### config.mk
export PLATFORM = asap7
export DESIGN_NAME = arm_instr_encoder
export DESIGN_NICKNAME = d
export VERILOG_FILES = /design/src/rtl/arm_isa_pkg.sv /design/src/rtl/instr_fifo2.sv /design/src/rtl/arm_instr_encoder.sv
export SDC_FILE = /design/constraint.sdc
export NUM_CORES = 1
export LEC_CHECK = 0
export BUFFER_PORTS_ARGS = -buffer_cell BUFx4_ASAP7_75t_R
export CAP_MARGIN = 10
export CORE_ASPECT_RATIO = 1.75
export CORE_UTILIZATION = 35
export CORNER = BC
export CTS_CLUSTER_DIAMETER = 30
export DETAILED_ROUTE_END_ITERATION = 6
export SYNTH_ARGS = -nofsm -noshare
export SYNTH_HDL_FRONTEND = slang
export SYNTH_HIERARCHICAL = 1
export SYNTH_MINIMUM_KEEP_SIZE = 0
export SYNTH_SLANG_ARGS = --single-unit
### constraint.sdc
# times in ps, capacitances in fF
create_clock -name clk -period 420 [get_ports clk]
set_clock_uncertainty 10 [all_clocks]
set_input_delay 84 -clock clk [delete_from_list [all_inputs] [get_ports clk]]
set_output_delay 84 -clock clk [all_outputs]
set_load 2 [all_outputs]
### src/rtl/arm_isa_pkg.sv
// Shared ISA encodings for the encoder and the ID-stage decoder.
// Modes, opcodes, ALU commands and field positions.
package arm_isa_pkg;

  localparam logic [1:0] MODE_DP  = 2'b00;
  localparam logic [1:0] MODE_MEM = 2'b01;
  localparam logic [1:0] MODE_BR  = 2'b10;
  localparam logic [1:0] MODE_NOP = 2'b11;

  localparam logic [3:0] OP_AND = 4'b0000;
  localparam logic [3:0] OP_EOR = 4'b0001;
  localparam logic [3:0] OP_SUB = 4'b0010;
  localparam logic [3:0] OP_ADD = 4'b0100;
  localparam logic [3:0] OP_ADC = 4'b0101;
  localparam logic [3:0] OP_SBC = 4'b0110;
  localparam logic [3:0] OP_TST = 4'b1000;
  localparam logic [3:0] OP_CMP = 4'b1010;
  localparam logic [3:0] OP_ORR = 4'b1100;
  localparam logic [3:0] OP_MOV = 4'b1101;
  localparam logic [3:0] OP_MVN = 4'b1111;

  localparam logic [3:0] CMD_NOP = 4'b0000;
  localparam logic [3:0] CMD_MOV = 4'b0001;
  localparam logic [3:0] CMD_ADD = 4'b0010;
  localparam logic [3:0] CMD_ADC = 4'b0011;
  localparam logic [3:0] CMD_SUB = 4'b0100;
  localparam logic [3:0] CMD_SBC = 4'b0101;
  localparam logic [3:0] CMD_AND = 4'b0110;
  localparam logic [3:0] CMD_ORR = 4'b0111;
  localparam logic [3:0] CMD_EOR = 4'b1000;
  localparam logic [3:0] CMD_MVN = 4'b1001;

  localparam int COND_LSB = 28;
  localparam int MODE_LSB = 26;
  localparam int IMM_BIT  = 25;
  localparam int OPC_LSB  = 21;
  localparam int S_BIT    = 20;
  localparam int RN_LSB   = 16;
  localparam int RD_LSB   = 12;

  typedef struct packed {
    logic [3:0]  exe_cmd;
    logic        mem_r_en;
    logic        mem_w_en;
    logic        wb_en;
    logic        b;
    logic        s;
    logic [3:0]  cond;
    logic        imm_i;
    logic [3:0]  rn;
    logic [3:0]  rd;
    logic [11:0] shifter;
    logic [23:0] imm24;
  } enc_req_t;

  typedef struct packed {
    logic        legal;
    logic [31:0] word;
  } enc_res_t;

endpackage

### src/rtl/instr_fifo2.sv
// Two-entry FIFO with registered head.
// in_ready depends only on the entry count.
module instr_fifo2 #(
  parameter int W = 64
) (
  input  logic         clk,
  input  logic         rst_n,
  input  logic         in_valid,
  output logic         in_ready,
  input  logic [W-1:0] in_data,
  output logic         out_valid,
  input  logic         out_ready,
  output logic [W-1:0] out_data
);

  logic [1:0]   r_cnt;
  logic [W-1:0] r_head;
  logic [W-1:0] r_tail;
  logic         w_push;
  logic         w_pop;

  assign in_ready  = (r_cnt != 2'd2);
  assign out_valid = (r_cnt != 2'd0);
  assign out_data  = r_head;
  assign w_push    = in_valid && in_ready;
  assign w_pop     = out_valid && out_ready;

  // Head/tail update; push+pop only occurs at count 1.
  always_ff @(posedge clk or negedge rst_n) begin
    if (!rst_n) begin
      r_cnt  <= 2'd0;
      r_head <= '0;
      r_tail <= '0;
    end else begin
      case ({w_pop, w_push})
        2'b01: begin
          if (r_cnt == 2'd0) r_head <= in_data;
          else               r_tail <= in_data;
          r_cnt <= r_cnt + 2'd1;
        end
        2'b10: begin
          r_head <= r_tail;
          r_cnt  <= r_cnt - 2'd1;
        end
        2'b11: r_head <= in_data;
        default: ;
      endcase
    end
  end

endmodule

### src/rtl/arm_instr_encoder.sv
// Packs control bundles into 32-bit instruction words
// tagged with an auto-incrementing byte address.
module arm_instr_encoder
  import arm_isa_pkg::*;
#(
  parameter int ADDR_W = 32
) (
  input  logic              clk,
  input  logic              rst_n,
  input  logic              in_valid,
  output logic              in_ready,
  input  logic [3:0]        exe_cmd,
  input  logic              mem_r_en,
  input  logic              mem_w_en,
  input  logic              wb_en,
  input  logic              b,
  input  logic              s,
  input  logic [3:0]        cond,
  input  logic              imm_i,
  input  logic [3:0]        rn,
  input  logic [3:0]        rd,
  input  logic [11:0]       shifter,
  input  logic [23:0]       imm24,
  input  logic              base_load,
  input  logic [ADDR_W-1:0] base_addr,
  input  logic              err_clr,
  output logic              out_valid,
  input  logic              out_ready,
  output logic [31:0]       out_word,
  output logic [ADDR_W-1:0] out_addr,
  output logic              illegal_seen
);

  function automatic enc_res_t encode(enc_req_t r);
    enc_res_t   res;
    logic [3:0] opc;
    logic       nop;
    res = '0;
    opc = OP_AND;
    nop = 1'b0;
    case ({r.mem_r_en, r.mem_w_en, r.b})
      3'b000: begin
        res.legal = r.wb_en;
        case (r.exe_cmd)
          CMD_NOP: begin nop = 1'b1; res.legal = !r.wb_en; end
          CMD_MOV: opc = OP_MOV;
          CMD_MVN: opc = OP_MVN;
          CMD_ADD: opc = OP_ADD;
          CMD_ADC: opc = OP_ADC;
          CMD_SBC: opc = OP_SBC;
          CMD_ORR: opc = OP_ORR;
          CMD_EOR: opc = OP_EOR;
          CMD_SUB: begin
            opc = r.wb_en ? OP_SUB : OP_CMP;
            res.legal = 1'b1;
          end
          CMD_AND: begin
            opc = r.wb_en ? OP_AND : OP_TST;
            res.legal = 1'b1;
          end
          default: res.legal = 1'b0;
        endcase
        if (nop)
          res.word = {r.cond, MODE_NOP, 26'b0};
        else
          res.word = {r.cond, MODE_DP, r.imm_i, opc, r.s,
                      r.rn, r.rd, r.shifter};
      end
      3'b100: begin
        res.legal = r.wb_en;
        res.word  = {r.cond, MODE_MEM, r.imm_i, OP_ADD, 1'b1,
                     r.rn, r.rd, r.shifter};
      end
      3'b010: begin
        res.legal = !r.wb_en;
        res.word  = {r.cond, MODE_MEM, r.imm_i, OP_ADD, 1'b0,
                     r.rn, r.rd, r.shifter};
      end
      3'b001: begin
        res.legal = !r.wb_en;
        res.word  = {r.cond, MODE_BR, 1'b1, 1'b0, r.imm24};
      end
      default: res.legal = 1'b0;
    endcase
    if (!res.legal) res.word = '0;
    return res;
  endfunction

  enc_req_t          w_req;
  enc_res_t          w_res;
  logic              w_fire;
  logic              w_push;
  logic [ADDR_W-1:0] w_tag;
  logic [ADDR_W-1:0] r_addr;
  logic              r_ill;

  assign w_req = {exe_cmd, mem_r_en, mem_w_en, wb_en, b, s,
                  cond, imm_i, rn, rd, shifter, imm24};
  assign w_res  = encode(w_req);
  assign w_fire = in_valid && in_ready;
  assign w_push = w_fire && w_res.legal;
  assign w_tag  = base_load ? base_addr : r_addr;
  assign illegal_seen = r_ill;

  // Address counter: base_load wins, push advances past the tag.
  always_ff @(posedge clk or negedge rst_n) begin
    if (!rst_n)         r_addr <= '0;
    else if (w_push)    r_addr <= w_tag + ADDR_W'(4);
    else if (base_load) r_addr <= base_addr;
  end

  // Sticky illegal flag; a new illegal request beats err_clr.
  always_ff @(posedge clk or negedge rst_n) begin
    if (!rst_n)                      r_ill <= 1'b0;
    else if (w_fire && !w_res.legal) r_ill <= 1'b1;
    else if (err_clr)                r_ill <= 1'b0;
  end

  instr_fifo2 #(.W(32 + ADDR_W)) u_fifo (
    .clk       (clk),
    .rst_n     (rst_n),
    .in_valid  (w_push),
    .in_ready  (in_ready),
    .in_data   ({w_res.word, w_tag}),
    .out_valid (out_valid),
    .out_ready (out_ready),
    .out_data  ({out_word, out_addr})
  );

endmodule

After elaboration in Yosys (flattened, before gate mapping). Index checks and enable logic that the tools add are counted.

Logic and storage cells: 62. Flip-flop bits (word level): 163.

Mux-type cells: 17. Reduce and logical (&&, ||, !) cells: 19. Add/sub/neg operators: 3. Equality and inequality tests: 17. Bitwise gates (word level): 1.

Operator list (count): 64-bit one-hot mux with 3 select lines (1); 32-bit one-hot mux with 4 select lines (1); 32-bit two-way mux (3); 64-bit two-way mux (1); 4-bit one-hot mux with 9 select lines (1); 32-bit by 3-bit adder with 32-bit output, second input constant (1); 28-bit two-way mux (1); 4-bit by 3-bit == test with 1-bit output, second input constant (4); 4-bit by 2-bit == test with 1-bit output, second input constant (2); 4-bit == test, second input constant (2); 4-bit two-way mux (2); 7-bit OR reduction (1); 1-bit one-hot mux with 3 select lines (2); 2-bit nonzero test (3); 1-bit logical AND (5); 2-bit == test, second input constant (2); 4-bit by 1-bit == test with 1-bit output, second input constant (1); 4-bit logical NOT (1); 1-bit two-way mux (4); 2-bit one-hot mux with 2 select lines (1); 2-bit AND reduction (2); 2-bit OR reduction (2); 3-bit by 1-bit == test with 1-bit output, second input constant (1); 3-bit by 2-bit == test with 1-bit output, second input constant (1); other kinds (11) (12).

Longest topological paths before layout. Gate-level depths: netlist of the first run.

Word-level depth: 9. Depth in mapped cells: 12.

Hierarchy. The synthesis of the first run kept the hierarchy.

By module, submodules not included: instr_fifo2 (area each 91.781 µm², seq. area each 49.280 µm², times used 1, cells an instance 579); arm_instr_encoder (area each 44.221 µm², seq. area each 12.510 µm², times used 1, cells an instance 343).

Least setup slack after synthesis of the first run. No wires, ideal clock.

Kind: input-to-reg. Start point: input b. End point: register u_fifo.r_tail[43]. Buffers on the path: 4. Library setup time: 14.7 ps. Slack: 76.3 ps. Stages on the path: 11. Data arrival time: 319.0 ps. Data required time: 395.3 ps. Cell sequence: BUFx3 -> NOR3x1 -> OA211x2 -> OR3x2 -> AND3x4 -> BUFx12f -> INVx1 -> OR3x1 -> BUFx3 -> BUFx2 -> OA21x2.

Cells in the longest elaborated chain, start to end: 7.

Ends and longest elaborated chain: start, declared (RTL line arm_instr_encoder.sv:16) `input logic b,`; 3-bit by 1-bit == test with 1-bit output / 3-bit by 2-bit == test with 1-bit output (equally long branches) (RTL line arm_instr_encoder.sv:41) `case ({r.mem_r_en, r.mem_w_en, r.b})`; 2-bit OR reduction (no source line); 1-bit one-hot mux with 3 select lines (*) (RTL line arm_instr_encoder.sv:41); 1-bit logical AND (*) (RTL line arm_instr_encoder.sv:101) `assign w_push = w_fire && w_res.legal;`; via w_push (RTL line arm_instr_encoder.sv:92) `logic w_push;`; 1-bit logical AND (*) (RTL line instr_fifo2.sv:25) `assign w_push = in_valid && in_ready;`; 2-bit by 1-bit == test with 1-bit output (*) (RTL line instr_fifo2.sv:35) `case ({w_pop, w_push})`; 2-bit AND reduction (no source line) (*); end signal, assigned (RTL line instr_fifo2.sv:38) `else r_tail <= in_data;`; end, declared (RTL line instr_fifo2.sv:18) `logic [W-1:0] r_tail;`.

Mark *: on every way through the listed nets, which the timed path passes. The rest lies on a longest branch. A chain may end at the register's enable or synchronous reset.

Worst setup path in the final report of the first run.
Start point: input exe_cmd[0]. End point: register u_fifo.r_tail[41].

Cells in the longest elaborated chain, start to end: 8.

Ends and longest elaborated chain: start, declared (RTL line arm_instr_encoder.sv:12) `input logic [3:0] exe_cmd,`; 4-bit == test (tied with other cells) (RTL line arm_instr_encoder.sv:44) `case (r.exe_cmd)`; 7-bit OR reduction (no source line) / 2-bit OR reduction (equally long branches); 1-bit one-hot mux with 3 select lines (RTL line arm_instr_encoder.sv:44); 1-bit one-hot mux with 3 select lines (RTL line arm_instr_encoder.sv:41); 1-bit logical AND (RTL line arm_instr_encoder.sv:101); 1-bit logical AND (RTL line instr_fifo2.sv:25); 2-bit by 1-bit == test with 1-bit output (RTL line instr_fifo2.sv:35); 2-bit AND reduction (no source line).

Several ways; a longest one is shown, not always the timed one. The select of a mux whose other input is x is not followed.

==> results of run 1 <==
## metal layers
metal	GRT usage [%]	up-vias	part of all wire, %
M1	-	3514	-
M2	18.2	5444	38
M3	16.4	444	51
M4	2.44	65	8.3
M5	2.15	0	2.4
M6	0	0	0
M7	0	-	0
## Yosys cell counts (5+ instances only)
| cell | n |
|---|---|
| AND2x2 | 30 |
| AND3x1 | 26 |
| AND4x1 | 6 |
| AND4x2 | 7 |
| AO21x1 | 16 |
| AO32x1 | 23 |
| AOI22x1 | 65 |
| BUFx2 | 35 |
| BUFx3 | 24 |
| BUFx6f | 11 |
| DFFASRHQNx1 | 163 |
| INVx1 | 88 |
| NAND2x1 | 169 |
| NOR2x1 | 16 |
| OA211x2 | 9 |
| OA21x2 | 164 |
| OR3x1 | 5 |
| XNOR2x2 | 8 |
| XOR2x1 | 12 |
| XOR2x2 | 8 |
## cell usage in the layout (no fill, tap or decap), types with 9 or more instances in the layout
master       Yosys  routed
OA21x2         164     164
NOR2x1          16      16
DFFASRHQNx1    163     163
OA211x2          9       9
BUFx4            0     162
BUFx16f          0      16
XOR2x1          12      12
BUFx3           24      17
AO21x1          16      15
INVx1           88      87
BUFx6f          11       9
AND3x1          26      26
AND2x2          30      30
AOI22x1         65      65
TIEHIx1          2     163
NAND2x1        169     169
AO32x1          23      23
## worst reg2reg max path: cells and delay by family (launching register included)
kind	cells	stage delay, ps
AO/OA/AOI/OAI	1	17
buffers and inverters	4	104
flip-flops	1	50
AND/OR/NAND/NOR	5	141
## sequential cells by signal (all words and copies together), names as in the netlist
register,count
u_fifo/r_cnt,2
u_fifo/r_tail,64
illegal_seen,1
u_fifo/out_data,64
r_addr,32
## stage by stage
| stage | power [mW] | utilization [%] | setup WS [ps] | hold slack (ps) | area (um2) |
|---|---|---|---|---|---|
| after floorplan | 1.76 | - | 76.3 | 26.0 | 143 |
| after global placement | 2.06 | 41.9 | 34.9 | 27.4 | 161 |
| after detailed placement | 2.07 | 41.9 | 32.2 | 27.3 | 161 |
| after CTS | 2.77 | 43.7 | 90.8 | 20.8 | 168 |
| after global routing | 2.83 | 43.7 | 74.7 | 20.7 | 168 |
| final | 2.74 | 43.7 | 78.2 | 23.2 | 168 |
## final timing paths
check | slack [ps] | endpoint | cells after the start | start
max reg2reg | 83 | u_fifo/r_tail[41] | 10 | u_fifo/r_cnt[1]
min | 23 | illegal_seen | 2 | err_clr
min in group asynchronous | 35 | u_fifo/out_data[11] | 1 | rst_n
min reg2reg | 27 | illegal_seen | 1 | illegal_seen
max in group asynchronous | 226 | u_fifo/out_data[32] | 2 | rst_n
max | 78 | u_fifo/r_tail[41] | 10 | exe_cmd[0]
## logic make-up (layout without fill, tap and decap cells)
| family | count (synthesis) | count (layout) |
|---|---|---|
| simple gates | 276 | 276 |
| xor+xnor | 29 | 29 |
| buf+inv | 161 | 309 |
| compound gates | 291 | 291 |
| other cells | 2 | 163 |
| flops | 163 | 163 |
## layout make-up
type                       count  area, um2
multi-input combinational    596       63.5
tap                          192       5.60
timing repair buffer         188       19.3
sequential                   163       61.8
tie                          163       7.13
clock buffer                  22       6.04
fill                        1940        217
inverter                      89       3.94
clock inverter                10      0.904
## power breakdown
| part | switching (mW) | internal [mW] |
|---|---|---|
| sequential | 0.177 | 0.912 |
| combinational | 0.424 | 0.539 |
| clock | 0.271 | 0.421 |
==> reports/metrics.cfg, run 1 <==
[clocking]
clk_latency_ps = 61
cts_setup_buffers = 0
htreeDepth = 4
clockRootBuffer = BUFx8
cts_resized = 0
cts-buffers-inserted = 17
clk_pin_slew_ps = 11
clock_path_buffers = 2
cts_tree = built
cts_hold_buf = 0
cts.sinks = 163

[synth]
synth_top_cell_by_area = DFFASRHQNx1
synthFlopType = DFFASRHQNx1
yosys.area_share.simple_pct = 18.7
syn-cell-area_um2 = 136
ys_types = 40
syn_inst = 922
synth_xor_area_share_pct = 3.56
synth_compound_area_share_pct = 24.4
synth-async-reset-ratio_pct = 100
synth_comb_area_leader = compound AO/OA/AOI/OAI gates
ys_warn_count = 33
ys_seq_area_share_pct = 45.4
synth_area_leaders = DFFASRHQNx1 (45%), OA21x2 (12%), NAND2x1 (11%), AOI22x1 (7.0%), INVx1 (2.8%)
synthAdderAreaFrac_pct = 0
synth_top_area_share_pct = 45.4
syn_area_per_cell_um2 = 0.148
synth-seq-cells = 163

[placed_design]
placedCellCount = 1391
hpwl_um = 2230
io_buffers = 162
globalplace.congestion = 0.540

[finish]
stdcell_count = 1423
drive_gt1_share_pct = 37.5
areaGrowthSynthToFinish_pct = 23.7
diodes = 0
nNetsFinal = 1314

[drt]
drt-pass1-iter-count = 3
ant_nets = 0
wirelength_um = 3110
wl_m3_um = 1580
routedLengthm2_um = 1190
routedWlPerCell_um = 2.18
vias_per_cell = 6.65
vias = 9467
dr.first_iter.drc_count = 210
drc = 0
dr_wl_m4_um = 259

[power]
leakagePower_nw = 92.3
p_per_area_nw_per_um2 = 16300
ir_worst_vdd_v = 0.00484

[floorplanning]
coreArea_um2 = 385
die-area_um2 = 475
ios = 163
rows = 96
initial_utilization_pct = 35.3
die_w_um = 16.9
die_h_um = 28.1

[global_routing]
grt_max_degree = 92
overflow = 0
grt_pass1_wl_um = 4830
grt_pass1_vias = 8810
track_usage_pct = 8.00

[worst_setup_path]
path_buf_inv = 3
criticalPathCategory = in2reg
crit_path_max_fanout = 25
crit_chain = BUFx4, OR4x1, OA211x2, OAI21x1, AND3x4, INVx1, OR3x4, BUFx6f, NAND2x1, OA21x2
crit_family = simple AND/OR/NAND/NOR gates
cp.required_ps = 450
worst_ep_arrival_time_ps = 372
worstSetupEndpointType = register
max_stage_delay_ps = 53
start_kind = input pin
slowest_stage = OR3x4

[status]
status = finished, final reports clean

[hold_path]
hold_path.class = in2reg

[timing]
worstMarginPinSlew_ps = 273
post-route-min-period_ps = 342
fin_crit_sh_pct = 81.4
slew_headroom_pct = 14.7
fin_tns_setup_ps = 0
maxSlewViolCount = 0
final_hold_viol_count = 0
rsz0062_at_grt = no
max_freq_ghz = 2.93
setup_violations = 0

[job]
max_cap_violations = 0

No activity file was read; power rests on OpenSTA's default activity.
==> run 2, diff against run 1 <==
==> constraint.sdc (replaced) <==
# times in ps, capacitances in fF
create_clock -name clk -period 290 [get_ports clk]
set_clock_uncertainty 10 [all_clocks]
set_input_delay 58 -clock clk [delete_from_list [all_inputs] [get_ports clk]]
set_output_delay 58 -clock clk [all_outputs]
set_load 2 [all_outputs]
==> run 2 against run 1 <==
Cell count up 4.7%. Critical path depth did not move. Setup slack lost 64 ps. Design area rose by 4.8%. Sequential share of layout area fell by 1.7 points. Sequential cell count unchanged. Total power grew 47%. First-iteration DRC count down 25%.
==> reports/metrics.cfg, run 2 (synthesized netlist as in run 1, its figures left out) <==
[status]
status = finished, final reports clean

[power]
switchingPower_mw = 1.31
leakagePower_nw = 101
internal_power_mw = 2.74
p_per_area_nw_per_um2 = 22900
combPwrFrac_pct = 36.1
ir_worst_vdd_v = 0.00752
power_frac_clock_pct = 24.9
switching_share_pct = 32.3
seqPwrFrac_pct = 39.0

[timing]
fin_ws_ps = 14.4
post-route-min-period_ps = 276
fin_crit_sh_pct = 95.1
max_freq_ghz = 3.63
setup_violations = 0
fin_tns_setup_ps = 0
worstMarginPinSlew_ps = 99.1
maxSlewViolCount = 0
rsz0062_at_grt = no
slew_headroom_pct = 69.0
hold_ws_ps = 4.18
final_hold_viol_count = 0

[finish]
areaGrowthSynthToFinish_pct = 29.6
finish.utilization_pct = 45.8
fillCellCount = 2014
diodes = 0
multiInputGateArea_um2 = 63.6
layout_commonest_cell = NAND2x1
drive_gt1_share_pct = 40.8
postLayoutCellArea_um2 = 176
nNetsFinal = 1381
ff_latch_area_um2 = 61.8
final_cell_mix = NAND2x1 (169), OA21x2 (164), DFFASRHQNx1 (163), TIEHIx1 (163), BUFx4 (162)

[placed_design]
globalplace.congestion = 0.553
placed_area_um2 = 168
hpwl_um = 2340
post-place-ws_ps = -20.1
io_buffers = 162

[job]
max_cap_violations = 0

[drt]
routedWlPerCell_um = 2.09
dr.first_iter.drc_count = 158
drt-pass1-iter-count = 3
wirelength_um = 3110
drc = 0
ant_nets = 0
vias_per_cell = 6.49
vias = 9663

[clocking]
cts_tree = built
cts.sinks = 163
clk_pin_slew_ps = 11
clockRootBuffer = BUFx8
cts-buffers-inserted = 17
clk_latency_ps = 62
clock_path_buffers = 2
htreeDepth = 4

[worst_setup_path]
crit_top_cell = NAND2x1
slowest_stage = DFFASRHQNx1
crit_family = buffers and inverters
reg2reg_from = u_fifo/r_cnt[1]
max_stage_delay_ps = 42
criticalPathCategory = reg2reg
startpoint = u_fifo/r_cnt[1]
worst_ep_arrival_time_ps = 309
start_kind = register
worstSetupEndpointType = register
crit_chain = INVx1, NAND2x1, NAND2x1, INVx1, AND3x4, AO211x2, BUFx6f, BUFx3, NAND2x1, AOI22x1
crit_path_max_fanout = 27
cp.required_ps = 324
path_buf_inv = 4

[floorplanning]
initial_utilization_pct = 35.3
ios = 163
die_h_um = 28.1
die_w_um = 16.9
die-area_um2 = 475
coreArea_um2 = 385
rows = 96

[hold_path]
hold_path.class = in2async

[global_routing]
overflow = 0
grt_pass1_wl_um = 4930
grt_max_degree = 51
track_usage_pct = 8.12
grt_pass1_vias = 9124

[run 2: cell types whose count changed in the layout (fill, tap and decap cells not counted), sizes merged]
cell     before  now
INV          99   98
CKINVDC       0    5
BUF         210  273
[run 2: worst paths after layout]
check	to	slack, ps	cells after the start
max in group asynchronous	u_fifo/r_tail[16]	191	3
min in group clk	r_addr[1]	9	2
hold reg to reg	u_fifo/out_data[33]	28	1
setup reg to reg	u_fifo/out_data[22]	14	10
hold / removal	u_fifo/out_data[39]	4	2
setup / recovery	u_fifo/out_data[22]	14	10
[run 2: metrics by stage]
step,total power [mW],std cells
after detailed placement,3.06,1455
after global routing,4.18,1490
after CTS,4.08,1490
after floorplan,2.55,1083
after global placement,3.06,1455
final,4.04,1490
[run 2: per-layer routing]
layer | wire length, um | GRT usage, %
M5 | 63 | 1.90
M7 | 0 | 0
M2 | 1190 | 18.5
M6 | 0 | 0
M3 | 1580 | 16.6
M4 | 270 | 2.66
[run 2: layout make-up]
cell class,instances,area share [%]
Timing Repair Buffer,255,14.9
Inverter,89,2.25
Tie cell,163,4.04
Tap cell,192,3.18
Clock inverter,14,1.40
Multi-Input combinational cell,596,36.1
Sequential cell,163,35.1
Clock buffer,18,3.14
[run 2: worst reg2reg max path: stages (launching register included)]
cell and delay, ps:
DFFASRHQNx1 42, INVx1 15, NAND2x1 21, NAND2x1 15, INVx1 17, AND3x4 26
AO211x2 34, BUFx6f 23, BUFx3 38, NAND2x1 8, AOI22x1 11
[run 2: power groups by stage]
| stage | logic [mW] | clock network (mW) | registers, mW |
|---|---|---|---|
| after floorplan | 0.994 | 0 | 1.56 |
| after global placement | 1.46 | 0 | 1.60 |
| after detailed placement | 1.47 | 0 | 1.60 |
| after CTS | 1.47 | 1.02 | 1.58 |
| after global routing | 1.53 | 1.05 | 1.60 |
| final | 1.46 | 1.01 | 1.58 |
[run 2: repair_timing]
action / 4_1_cts / 5_1_grt
hold buffers: 3 / 0
hold endpoints to repair: 19 / 0
gates resized for setup: 0 / 0
setup buffers: 0 / 0
==> run 3, diff against run 2 <==
--- a/config.mk
+++ b/config.mk
@@ -12,6 +12,7 @@
 export CORNER = BC
 export CTS_CLUSTER_DIAMETER = 30
 export DETAILED_ROUTE_END_ITERATION = 6
+export PLACE_DENSITY = 0.66
 export SYNTH_ARGS = -nofsm -noshare
 export SYNTH_HDL_FRONTEND = slang
 export SYNTH_HIERARCHICAL = 1
==> run 3 against run 2 <==
Total power grew 0.26%. Hold slack gained 2.9 ps. Sequential share of layout area grew 0.084 points. Setup slack lost 2.0 ps. Design area shrank 0.24%. Critical path depth is the same. Critical endpoint is now u_fifo/r_tail[7]. Cell count shrank 1.0%. Count of clock-buffer cells in the layout shrank 1. Via count grew 1.0%. Critical path type unchanged. Clock power is essentially flat.
==> reports/metrics.cfg, run 3 (synthesized netlist as in run 1, its figures left out) <==
[placed_design]
hpwl_um = 2340
placedCellCount = 1439
globalplace.congestion = 0.554
io_buffers = 162

[timing]
setup_violations = 0
slew_headroom_pct = 63.0
rsz0062_at_grt = no
maxSlewViolCount = 0
worstMarginPinSlew_ps = 118
post-route-min-period_ps = 278
fin_tns_setup_ps = 0
max_freq_ghz = 3.60
fin_crit_sh_pct = 95.7
final_hold_viol_count = 0
hold_ws_ps = 7.04

[worst_setup_path]
startpoint = u_fifo/r_cnt[1]
worst_ep_arrival_time_ps = 312
crit_top_cell = NAND2x1
crit_family = simple AND/OR/NAND/NOR gates
reg2reg_from = u_fifo/r_cnt[1]
slowest_stage = DFFASRHQNx1
cp.required_ps = 324
crit_path_max_fanout = 27
crit_chain = INVx1, NAND2x1, NAND2x1, INVx1, AND3x4, INVx3, OR3x4, BUFx6f, NAND2x1, OA21x2
criticalPathCategory = reg2reg
start_kind = register
worstSetupEndpointType = register
path_buf_inv = 4
max_stage_delay_ps = 49

[drt]
drt-pass1-iter-count = 3
wirelength_um = 3160
routedWlPerCell_um = 2.14
vias = 9764
ant_nets = 0
vias_per_cell = 6.62
drc = 0
dr.first_iter.drc_count = 112

[floorplanning]
rows = 96
die_w_um = 16.9
initial_utilization_pct = 35.3
coreArea_um2 = 385
ios = 163
die_h_um = 28.1
die-area_um2 = 475

[clocking]
clockRootBuffer = BUFx8
cts.sinks = 163
htreeDepth = 4
cts_resized = 0
cts_tree = built
clk_latency_ps = 61
clock_path_buffers = 2
cts-buffers-inserted = 17
clk_pin_slew_ps = 12

[global_routing]
grt_pass1_vias = 9063
track_usage_pct = 8.05
grt_max_degree = 46
grt_pass1_wl_um = 4890
overflow = 0

[finish]
ff_latch_area_um2 = 61.8
multiInputGateArea_um2 = 63.6
final_cell_mix = NAND2x1 (169), OA21x2 (164), DFFASRHQNx1 (163), TIEHIx1 (163), BUFx4 (162)
areaGrowthSynthToFinish_pct = 29.3
drive_gt1_share_pct = 40.2
nNetsFinal = 1366
stdcell_count = 1475
fillCellCount = 1907
layout_commonest_cell = NAND2x1
diodes = 0

[power]
leakagePower_nw = 99.0
ir_worst_vdd_v = 0.00799
p_per_area_nw_per_um2 = 23100
power_mw = 4.05

[hold_path]
hold_path.class = in2async

[job]
max_cap_violations = 0

[status]
status = finished, final reports clean

## run 3: changes by cell type in the layout (fill, tap and decap cells not counted), moves of 2 or more
cell and change:
BUFx3 -10, INVx3 -2, BUFx6f -4, CKINVDCx8 +4
INVx5 -3, CKINVDCx6p67 +3, CKINVDCx5p33 -2
## run 3: path summary, 6_finish.rpt
kind | cells past startpoint | slack (ps) | endpoint
setup / recovery | 10 | 12 | u_fifo/r_tail[7]
hold / removal | 2 | 7 | u_fifo/out_data[37]
setup reg to reg | 10 | 12 | u_fifo/r_tail[7]
hold reg to reg | 1 | 28 | u_fifo/out_data[55]
max in group asynchronous | 3 | 168 | r_addr[9]
min in group clk | 3 | 9 | illegal_seen
## run 3: cell type report
cell class              count  area share (%)
repair buffers            240            14.0
multi-input cells         596            36.2
clock inverters            15            2.16
inverters                  89            2.26
tie cells                 163            4.05
clock buffers              17            3.02
well taps                 192            3.18
flip-flops and latches    163            35.1
## run 3: per-stage QoR
step / area (um2) / utilization (%) / setup WS [ps]
global placement: 166 / 43.2 / -21.2
CTS: 176 / 45.6 / 10.5
finish: 176 / 45.7 / 12.4
detailed placement: 166 / 43.2 / -24.0
floorplan: 145 / - / -19.5
global route: 176 / 45.7 / 5.19
## run 3: timing repair
action	4_1_cts	5_1_grt
endpoints found under the hold margin	1	2
setup buffers	0	2
hold buffers	1	1
setup endpoints to repair	0	11
## run 3: where the power goes
group / leakage [nW] / internal (mW) / switching, mW
sequential: 20.1 / 1.32 / 0.256
clock: 6.93 / 0.577 / 0.458
combinational: 72.0 / 0.815 / 0.629
total: 99.0 / 2.71 / 1.34
## run 3: per-layer routing
metal | global-route usage, % | wire [um] | up-vias
M1 | - | - | 3621
M2 | 18.2 | 1200 | 5589
M3 | 16.9 | 1630 | 492
M4 | 2.36 | 265 | 62
M5 | 1.79 | 61 | 0
M6 | 0 | 0 | 0
M7 | 0 | 0 | -
